**config.mk**
```make
export PLATFORM = asap7
export DESIGN_NAME = resp_capture
export DESIGN_NICKNAME = d
export VERILOG_FILES = /design/src/rtl/resp_capture.sv
export SDC_FILE = /design/constraint.sdc
export NUM_CORES = 1
export LEC_CHECK = 0
export BUFFER_PORTS_ARGS = -buffer_cell BUFx2_ASAP7_75t_R
export CORE_MARGIN = 0.75
export CORE_UTILIZATION = 38
export CORNER = WC
export CTS_CLUSTER_DIAMETER = 8
export DETAILED_ROUTE_END_ITERATION = 6
export PLACE_DENSITY = 0.59
export SETUP_SLACK_MARGIN = 15.0
export SLEW_MARGIN = 20
export SYNTH_ARGS = -nofsm -noshare
export SYNTH_HDL_FRONTEND = slang
export SYNTH_SLANG_ARGS = --single-unit
```
**constraint.sdc**
```tcl
# times in ps, capacitances in fF
create_clock -name clk -period 1347 [get_ports clk]
set_input_delay 269.4 -clock clk [delete_from_list [all_inputs] [get_ports clk]]
set_output_delay 269.4 -clock clk [all_outputs]
set_load 0.5 [all_outputs]
```
**src/rtl/resp_capture.sv**
```systemverilog
// resp_capture: captures DUT response words into a readback FIFO and compacts every sample into a 32-bit MISR signature
// Optional feature macro: RESP_TIMEOUT_EN (idle-cycle timeout while capturing)
// Ports:
//   clk, reset                 rising-edge clock, asynchronous active-high reset
//   start                      arms a window of NUM_SAMPLES accepted samples
//   sample_valid, sample_data  DUT response word
//   rd_req                     pop request; rd_data/rd_valid answer one cycle later
//   busy, done                 window in progress / one-cycle end-of-window pulse
//   count, overflow            FIFO occupancy / sticky sample-dropped flag
//   signature, timeout         MISR value / sticky idle-timeout flag
module resp_capture #(
    parameter int          DATA_W      = 64,
    parameter int          DEPTH       = 16,
    parameter int          NUM_SAMPLES = 8,
    parameter logic [31:0] SIG_POLY    = 32'h04C11DB7,
    parameter int          TIMEOUT_CYC = 255
) (
    input  logic                     clk,
    input  logic                     reset,
    input  logic                     start,
    input  logic                     sample_valid,
    input  logic [DATA_W-1:0]        sample_data,
    input  logic                     rd_req,
    output logic [DATA_W-1:0]        rd_data,
    output logic                     rd_valid,
    output logic                     busy,
    output logic                     done,
    output logic [$clog2(DEPTH):0]   count,
    output logic                     overflow,
    output logic [31:0]              signature,
    output logic                     timeout
);
    localparam int AW = $clog2(DEPTH);
    localparam int SW = $clog2(NUM_SAMPLES + 1);
    typedef enum logic [1:0] {IDLE, CAPTURE, HOLD} state_t;
    state_t            state, state_nxt;
    logic [DATA_W-1:0] mem [DEPTH];
    logic [AW-1:0]     wr_ptr, rd_ptr;
    logic [SW-1:0]     smp_cnt;
    logic              accept, push, pop, last, to_hit, arm;
    logic [31:0]       fold;

    always_comb begin
        fold = '0;
        for (int i = 0; i < DATA_W / 32; i++) fold = fold ^ sample_data[i*32 +: 32];
    end

    assign arm    = state == IDLE && start;
    assign pop    = rd_req && count != '0;
    assign accept = state == CAPTURE && sample_valid;
    // A full FIFO still takes the sample when a pop frees the head slot on the same edge.
    assign push   = accept && (count != (AW+1)'(DEPTH) || pop);
    assign last   = accept && smp_cnt == SW'(NUM_SAMPLES - 1);
    assign busy   = state != IDLE;

`ifdef RESP_TIMEOUT_EN
    localparam int TW = $clog2(TIMEOUT_CYC + 1);
    logic [TW-1:0] idle_cnt;
    assign to_hit = state == CAPTURE && !sample_valid && idle_cnt == TW'(TIMEOUT_CYC - 1);
    always_ff @(posedge clk or posedge reset) begin
        if (reset) begin
            idle_cnt <= '0;
            timeout  <= 1'b0;
        end else if (arm) begin
            idle_cnt <= '0;
            timeout  <= 1'b0;
        end else if (state == CAPTURE) begin
            idle_cnt <= sample_valid ? '0 : idle_cnt + 1'b1;
            if (to_hit) timeout <= 1'b1;
        end
    end
`else
    assign to_hit  = 1'b0;
    assign timeout = 1'b0;
`endif

    always_comb begin
        state_nxt = state;
        state_nxt = state == IDLE    ? (start ? CAPTURE : IDLE) :
                    state == CAPTURE ? (last || to_hit ? HOLD : CAPTURE) :
                                       (count == '0 ? IDLE : HOLD);
    end

    always_ff @(posedge clk or posedge reset) begin
        if (reset) begin
            state     <= IDLE;
            wr_ptr    <= '0;
            rd_ptr    <= '0;
            count     <= '0;
            smp_cnt   <= '0;
            signature <= '1;
            overflow  <= 1'b0;
            done      <= 1'b0;
            rd_data   <= '0;
            rd_valid  <= 1'b0;
        end else begin
            state    <= state_nxt;
            done     <= last || to_hit;
            rd_valid <= pop;
            count    <= count + (AW+1)'(push) - (AW+1)'(pop);
            if (pop) begin
                rd_data <= mem[rd_ptr];
                rd_ptr  <= rd_ptr + 1'b1;
            end
            if (push) wr_ptr <= wr_ptr + 1'b1;
            if (arm) begin
                signature <= '1;
                smp_cnt   <= '0;
                overflow  <= 1'b0;
            end else if (accept) begin
                smp_cnt   <= smp_cnt + 1'b1;
                // Dropped samples are still compacted so the signature covers every response.
                signature <= {signature[30:0], 1'b0} ^ (signature[31] ? SIG_POLY : 32'h0) ^ fold;
                if (!push) overflow <= 1'b1;
            end
        end
    end

    always_ff @(posedge clk) begin
        if (push) mem[wr_ptr] <= sample_data;
    end
endmodule
```
# [Word level (Yosys, flattened, before mapping)]
# Memories as Yosys holds them, arrays and structs flattened. A register that Yosys moved wholly into a read port is not among the register bits.
# Cells that the tools add are included.
[totals] regBits=54 out_inout_bits=106 mem_bits_rw=1024 in_bits=69 memories=1
[memory_table] name="mem" depth=16 word_bits=64 rd=1 rd_clocked_by_memory_dff=1 wr=1 line_no="37" text="logic [DATA_W-1:0] mem [DEPTH];"
[op_classes] bitwise_logic=3 eq_ne=4 reduce_logical=12 addsub=5 muxes=15
[op_table] cell="32-bit 2-to-1 mux" n=2
[op_table] cell="32-bit XOR" n=2
[op_table] cell="32-bit by 27-bit XOR with 32-bit output" n=1
[op_table] cell="27-bit 2-to-1 mux" n=1
[op_table] cell="4-bit by 1-bit adder with 4-bit output (second input constant)" n=3
[op_table] cell="2-bit 2-to-1 mux" n=4
[op_table] cell="4-bit 2-to-1 mux" n=2
[op_table] cell="1-bit 2-to-1 mux" n=6
[op_table] cell="5-bit by 1-bit adder with 5-bit output" n=1
[op_table] cell="1-bit logical AND" n=5
[op_table] cell="5-bit zero test" n=1
[op_table] cell="5-bit != test (second input constant)" n=1
[op_table] cell="5-bit nonzero test" n=1
[op_table] cell="5-bit by 1-bit subtractor with 5-bit output" n=1
[op_table] cell="4-bit by 3-bit == test with 1-bit output (second input constant)" n=1
[op_table] cell="2-bit nonzero test" n=2
[op_table] cell="2-bit by 1-bit == test with 1-bit output (second input constant)" n=1
[op_table] cell="2-bit zero test" n=1
[op_table] cell="2-bit by 1-bit != test with 1-bit output (second input constant)" n=1
[op_table] cell="2-bit AND reduction" n=1
[op_table] cell="1-bit logical OR" n=1

# [Logic depth before layout (Yosys ltp)]
# Gate-level depths: netlist of the first run.
[logic_depth] word_depth=7 depth_mapped=12

# [Worst setup path after synthesis of the first run]
# OpenSTA, ideal clock, no wires.
[synth_path] path_type="input-to-reg" startpoint="in sample_valid" endpoint="reg count[4]" required_ps=1312.8 stages=11 arrival_ps=685.8 path_buffers=2 path_slack_ps=627.0 cell_sequence="AND3x4 BUFx4f BUFx2 NAND2x1 OA21x2 NOR2x1 FAx1 AND4x1 INVx1 AND2x2 XNOR2x2"
[synth_via] elab_chain_len=4
[synth_rtl] element="from (decl)" line_no="21" text="input logic sample_valid,"
[synth_rtl] element="1-bit logical AND" line_no="50" text="assign accept = state == CAPTURE && sample_valid;"
[synth_rtl] element="1-bit logical AND" line_no="52" text="assign push = accept && (count != (AW+1)'(DEPTH) || pop);"
[synth_rtl] element="5-bit by 1-bit adder with 5-bit output" line_no="100" text="count <= count + (AW+1)'(push) - (AW+1)'(pop);"
[synth_rtl] element="5-bit by 1-bit subtractor with 5-bit output" line_no="100"
[synth_rtl] element="to (signal assigned)" line_no="100"
[synth_rtl] element="to (decl)" line_no="28" text="output logic [$clog2(DEPTH):0] count,"
# No other way between the ends.
# A chain may end at the register's enable or synchronous reset.

# [Worst setup path in the final report of the first run]
[layout_path] startpoint="reg count[1]" endpoint="reg count[4]"
[layout_via] elab_chain_len=6 word_cells_on_any_way=7 cone_classes="2 x add/sub; 1 x eq/ne; 4 x reduce/logical"
[layout_rtl] element="5-bit nonzero test" line_no="49" text="assign pop = rd_req && count != '0;"
[layout_rtl] element="1-bit logical AND" line_no="49"
[layout_rtl] element="1-bit logical OR" line_no="52"
[layout_rtl] element="1-bit logical AND" line_no="52"
[layout_rtl] element="5-bit by 1-bit adder with 5-bit output" line_no="100"
[layout_rtl] element="5-bit by 1-bit subtractor with 5-bit output (*)" line_no="100"
# Every way passes the cells marked *; elsewhere a longest branch is shown, timed or not.

==> results.toml, run 1 <==
[outcome]
outcome = "completed"

[cells_and_area]
n_antenna_cell = 0
final_common_cell = "AO21x1"
area_growth_pct = 6.231
layout-drive-gt1-share = 0.2074
layout_common_cells = "AO21x1, DFFHQNx1, NOR2x1"
final_nets = 5653

[clocking]
insertion_delay_ps = 138
clk_pin_slew_ps = 21
cts_made_buffers = 81
postCtsSetupRepairBufs = 0
cts_resized = 0
cts_tree = "built"
clock-sinks = 1142
cts-htree-levels = 3
ctsHoldBuffers = 0
cts-root-buf = "BUFx16f"
cts.path.max_buffers = 3

[die]
core_area_sq_um = 1987
initial_core_util = 0.3810
die_w_um = 46.14
rows = 165
die_h_um = 46.14
fp.dieArea_sq_um = 2129
ios = 175

[worst_setup_path]
slowest_delay_ps = 132
r2r_slack_ps = 552
startpoint = "count[1]"
required_ps = 1450
path_buf_inv = 2
timing.rr.start = "count[1]"
arrival_ps = 897
cpMaxStageDelayCell = "DFFASRHQNx1"
critPathKind = "flip-flop to flip-flop"
cp-start-kind = "flip-flop"
r2r_end = "count[4]"
crit_path_end_kind = "flip-flop"
critical_path.max_fanout = 49
reg2regPathDepth = 11
cp_cell_sequence = "AND5x1 > OR2x2 > INVx6 > NAND2x1 > OA21x2 > NOR2x1 > FAx1 > AND4x1 > INVx1 > AND2x2 > XNOR2x2"
path_delay_family = "simple AND/OR/NAND/NOR gates"

[drt]
routed_via_density = 8.272
first_pass_iters = 6
drc = 0
wl_per_cell_um = 3.121
routed_wl_um = 18930
drt-initial-drc-count = 1518
num_vias = 50164
detail-route-antenna-nets = 0

[global_routing]
grt_pass1_wl_um = 27170
m4_usage = 0.02050
globalRouteOverflowTotal = 0
use_m2 = 0.2767
grt_max_degree = 90
grtUsageTotal = 0.1044
busiest_layer = "M2"
grt_pass1_vias = 43413
use_m3 = 0.1987

[placed_design]
io_buffers = 173
gp_congestion = 0.5417
dp_hpwl_um = 10880
dp_slack_ps = 460.7

[synth]
synth_async_sr_flop_share = 0.1033
syn-cell-area_sq_um = 757.2
ys_warn_count = 1
ys_ff_latch = 1142
ys.flop_type = "DFFHQNx1"
synth_cell_types = 37
seq_area_frac_synth = 0.4534
syn_inst = 5657
syn_area_per_cell_sq_um = 0.1338

[timing]
hold_viol = 0
fin_crit_ps = 794.9
final-setup-viol-count = 0
fin_ws_ps = 552.1
worst_pin_slew_ps = 252.4
period_share = 0.5901
fmax_mhz = 1258
slew_headroom = 0.2112
grt_setup_unrepaired = "false"
skew_ps = 17.30
finalMaxSlewViolations = 0
finalSetupTns_ps = 0

[run]
maxCapViolations = 0

[hold_path]
hold-path-endpoint = "signature[21]"
hold-path-cell-count = 1
min_from = "signature[21]"
hp-class = "flip-flop to flip-flop"

[power_and_ir_drop]
power_density_nw_per_um2 = 5003
vdd.ir_drop.worst_uv = 1735
finalPower_mw = 4.024
p_leak_nw = 9679
## worst max path at each step
stage	endpoint	depth (start not counted)
2_1_floorplan	signature[0]	1
6_report	count[4]	11
5_1_grt	count[4]	11
3_3_place_gp	count[4]	12
3_5_place_dp	count[4]	12
4_1_cts	count[4]	11
## layer usage
metal  wire (um)  vias to the layer above  share of wire
M3          8500                     2696           0.45
M7             0                        -              0
M4          1710                      228          0.090
M1             -                    18664              -
M2          8432                    28576           0.45
M5           284                        0          0.015
M6             0                        0              0
## flip-flops by register name, summed over array words and instances, names as in the netlist
register   count
rd_data       64
state          2
overflow       1
mem         1024
signature     32
rd_valid       1
rd_ptr         4
count          5
done           1
smp_cnt        4
wr_ptr         4
## power breakdown
part	internal (mW)	leakage, nW	switching, mW
registers	1.41	3680	0.236
logic	0.803	5000	0.686
clock network	0.538	998	0.344
## area by class of cell
class / count / area (sq um)
Inverter: 223 / 9.987
Tap cell: 413 / 12.04
Sequential cell: 1142 / 343.3
Tie cell: 119 / 5.205
Multi-Input combinational cell: 3740 / 356.2
Clock buffer: 106 / 38.96
Clock inverter: 45 / 12.92
Timing Repair Buffer: 276 / 25.69
Fill cell: 9302 / 1183
## through the flow
| stage | cell area [sq um] | cells | hold slack, ps | utilization |
|---|---|---|---|---|
| final | 804.3 | 6064 | 92.34 | 0.4048 |
| after global routing | 804.3 | 6064 | 94.78 | 0.4048 |
| after CTS | 800.9 | 6050 | 92.61 | 0.4030 |
| after detailed placement | 749.0 | 5899 | 92.21 | 0.3769 |
| after global placement | 748.7 | 5897 | 90.99 | 0.3768 |
| after floorplan | 762.3 | 5774 | 88.00 | - |
## synth_stat cells, types with 27 or more instances
| cell | instances | share of area |
|---|---|---|
| AO21x1 | 1465 | 0.17 |
| DFFHQNx1 | 1024 | 0.39 |
| NOR2x1 | 904 | 0.10 |
| AND2x2 | 450 | 0.052 |
| BUFx2 | 388 | 0.037 |
| INVx1 | 222 | 0.013 |
| AO221x1 | 154 | 0.030 |
| NAND2x1 | 148 | 0.017 |
| DFFASRHQNx1 | 118 | 0.059 |
| AND3x1 | 107 | 0.012 |
| OA21x2 | 91 | 0.012 |
| XNOR2x2 | 88 | 0.019 |
| BUFx3 | 85 | 0.0098 |
| OA211x2 | 76 | 0.012 |
| AOI22x1 | 70 | 0.013 |
| OAI22x1 | 64 | 0.012 |
| BUFx6f | 45 | 0.0087 |
| OR3x1 | 41 | 0.0047 |
| OR2x2 | 27 | 0.0031 |
## cell families after synthesis
| family | synth area share |
|---|---|
| fa+ha+maj | 0.0002696 |
| simple gates | 0.1981 |
| other cells | 0.0001155 |
| compound gates | 0.2530 |
| flops | 0.4534 |
| buf+inv | 0.07598 |
| xor+xnor | 0.01906 |
## worst reg2reg max path, delay by kind of cell, from the launching register on
family                     cells  stage delay (ps)
AOI/OAI and AO/OA              1               51
buffers and inverters          2              111
and+or+nand+nor                6              364
adders and majority gates      1               62
xor gates and xnor gates       1               42
DFF                            1              132
(Power assumes the default switching activity.)
==> inputs of run 2 (changes only) <==
==> constraint.sdc (replaced) <==
# times in ps, capacitances in fF
create_clock -name clk -period 800 [get_ports clk]
set_input_delay 160 -clock clk [delete_from_list [all_inputs] [get_ports clk]]
set_output_delay 160 -clock clk [all_outputs]
set_load 0.5 [all_outputs]
==> run 2 against run 1 <==
- worst setup slack got worse by 430 ps
- clock skew fell by 0.32 ps
- register-to-register slack got worse by 430 ps
- wire length rose by 1.7%
- non-clock buffer count rose by 73
- global-route usage rose by 0.17 points
- design area rose by 0.82%
- sequential cell count did not move
- combinational power rose by 71%
- die area did not move
- largest cell class unchanged
==> results.toml, run 2 (synthesis results as in run 1) <==
[die]
ios = 175
die_w_um = 46.14
die_h_um = 46.14
core_area_sq_um = 1987
initial_core_util = 0.3810
fp.dieArea_sq_um = 2129
rows = 165

[global_routing]
use_m3 = 0.2024
grt_pass1_wl_um = 27570
busiest_layer = "M2"
use_m2 = 0.2776
grtUsageTotal = 0.1061
globalRouteOverflowTotal = 0
m4_usage = 0.02375
grt_pass1_vias = 43684
grt_max_degree = 102

[clocking]
cts-htree-levels = 3
cts_tree = "built"
cts_resized = 0
clock-sinks = 1142
cts-root-buf = "BUFx16f"
insertion_delay_ps = 135
ctsHoldBuffers = 0
cts_made_buffers = 82
cts.path.max_buffers = 3
postCtsSetupRepairBufs = 0
clk_pin_slew_ps = 20

[cells_and_area]
fin_util = 0.4081
largestRegisters = "mem x1024, rd_data x64, signature x32"
fillCellCount = 9229
layout_common_cells = "AO21x1, DFFHQNx1, NOR2x1"
final_nets = 5727
n_antenna_cell = 0
largest_reg_flops = 1024
final_area_sq_um = 810.9
layout-drive-gt1-share = 0.2174
multi_input_area_sq_um = 356.2
regArea_sq_um = 343.3
final_common_cell = "AO21x1"
area_growth_pct = 7.102
max_flop_register = "mem"

[power_and_ir_drop]
finalPower_mw = 6.781
power_density_nw_per_um2 = 8361
vdd.ir_drop.worst_uv = 2761
p_leak_nw = 9868

[worst_setup_path]
reg2regPathDepth = 7
cp_cell_sequence = "AND5x1 > OR2x2 > BUFx3 > BUFx3 > AO221x1 > OAI22x1 > AO21x1"
critical_path.max_fanout = 38
critPathKind = "flip-flop to flip-flop"
slowest_delay_ps = 130
arrival_ps = 800
cp_common_cell = "BUFx3"
crit_path_end_kind = "flip-flop"
cp-start-kind = "flip-flop"
cpMaxStageDelayCell = "DFFASRHQNx1"
required_ps = 918

[timing]
fmax_mhz = 1467
hold_viol = 0
final-setup-viol-count = 0
finalMaxSlewViolations = 0
grt_setup_unrepaired = "false"
finalSetupTns_ps = 0
skew_ps = 16.98
slew_headroom = 0.2431
worst_pin_slew_ps = 242.2
fin_crit_ps = 681.8
period_share = 0.8522

[drt]
routed_via_density = 8.180
num_vias = 50191
drc = 0
wl_per_cell_um = 3.137
first_pass_iters = 5
detail-route-antenna-nets = 0
routed_wl_um = 19250
drt-initial-drc-count = 1398

[outcome]
outcome = "completed"

[placed_design]
dpl_cell_area_sq_um = 755.7
gp_congestion = 0.5600
dp_hpwl_um = 11930
io_buffers = 173

[run]
maxCapViolations = 0

[hold_path]
hp-class = "input pin to asynchronous set/reset pin"
run 2: final timing paths:
kind / startpoint / endpoint / slack [ps]
hold reg to reg: signature[14] / signature[14] / 95
max in group asynchronous: reset / rd_data[20] / 521
hold / removal: reset / done / 59
setup / recovery: count[1] / rd_data[42] / 118
min in group clk: start / state[0] / 87
setup reg to reg: count[1] / rd_data[42] / 118
run 2: power breakdown:
part,internal [mW],switching [mW]
Clock,0.884,0.574
Sequential,2.37,0.400
Combinational,1.37,1.18
Total,4.62,2.15
run 2: per-layer routing:
metal	part of all wire	routed length (um)
M2	0.44	8381
M4	0.098	1879
M3	0.45	8652
M6	0.00016	3
M5	0.017	331
M7	0	0
run 2: worst max-delay path: cells and delay by family (launching register included):
| family | cells | cell delay, ps |
|---|---|---|
| DFF | 1 | 130 |
| AOI/OAI and AO/OA | 3 | 135 |
| buffers and inverters | 2 | 231 |
| and+or+nand+nor | 2 | 129 |
run 2: per-stage QoR:
step / worst slack (ps) / std cells / hold WS [ps]
after CTS: 128.6 / 6122 / 45.72
after global placement: 111.9 / 5964 / 92.19
after detailed placement: 130.2 / 5972 / 92.09
after global routing: 102.3 / 6136 / 49.97
after floorplan: 189.4 / 5774 / 88.00
final: 118.2 / 6136 / 59.03
run 2: area by class of cell:
| class | instances | area share |
|---|---|---|
| tie cells | 119 | 0.006419 |
| flip-flops and latches | 1142 | 0.4234 |
| well taps | 413 | 0.01485 |
| clock inverters | 49 | 0.01643 |
| multi-input cells | 3740 | 0.4393 |
| repair buffers | 349 | 0.04054 |
| inverters | 223 | 0.01235 |
| clock buffers | 101 | 0.04676 |
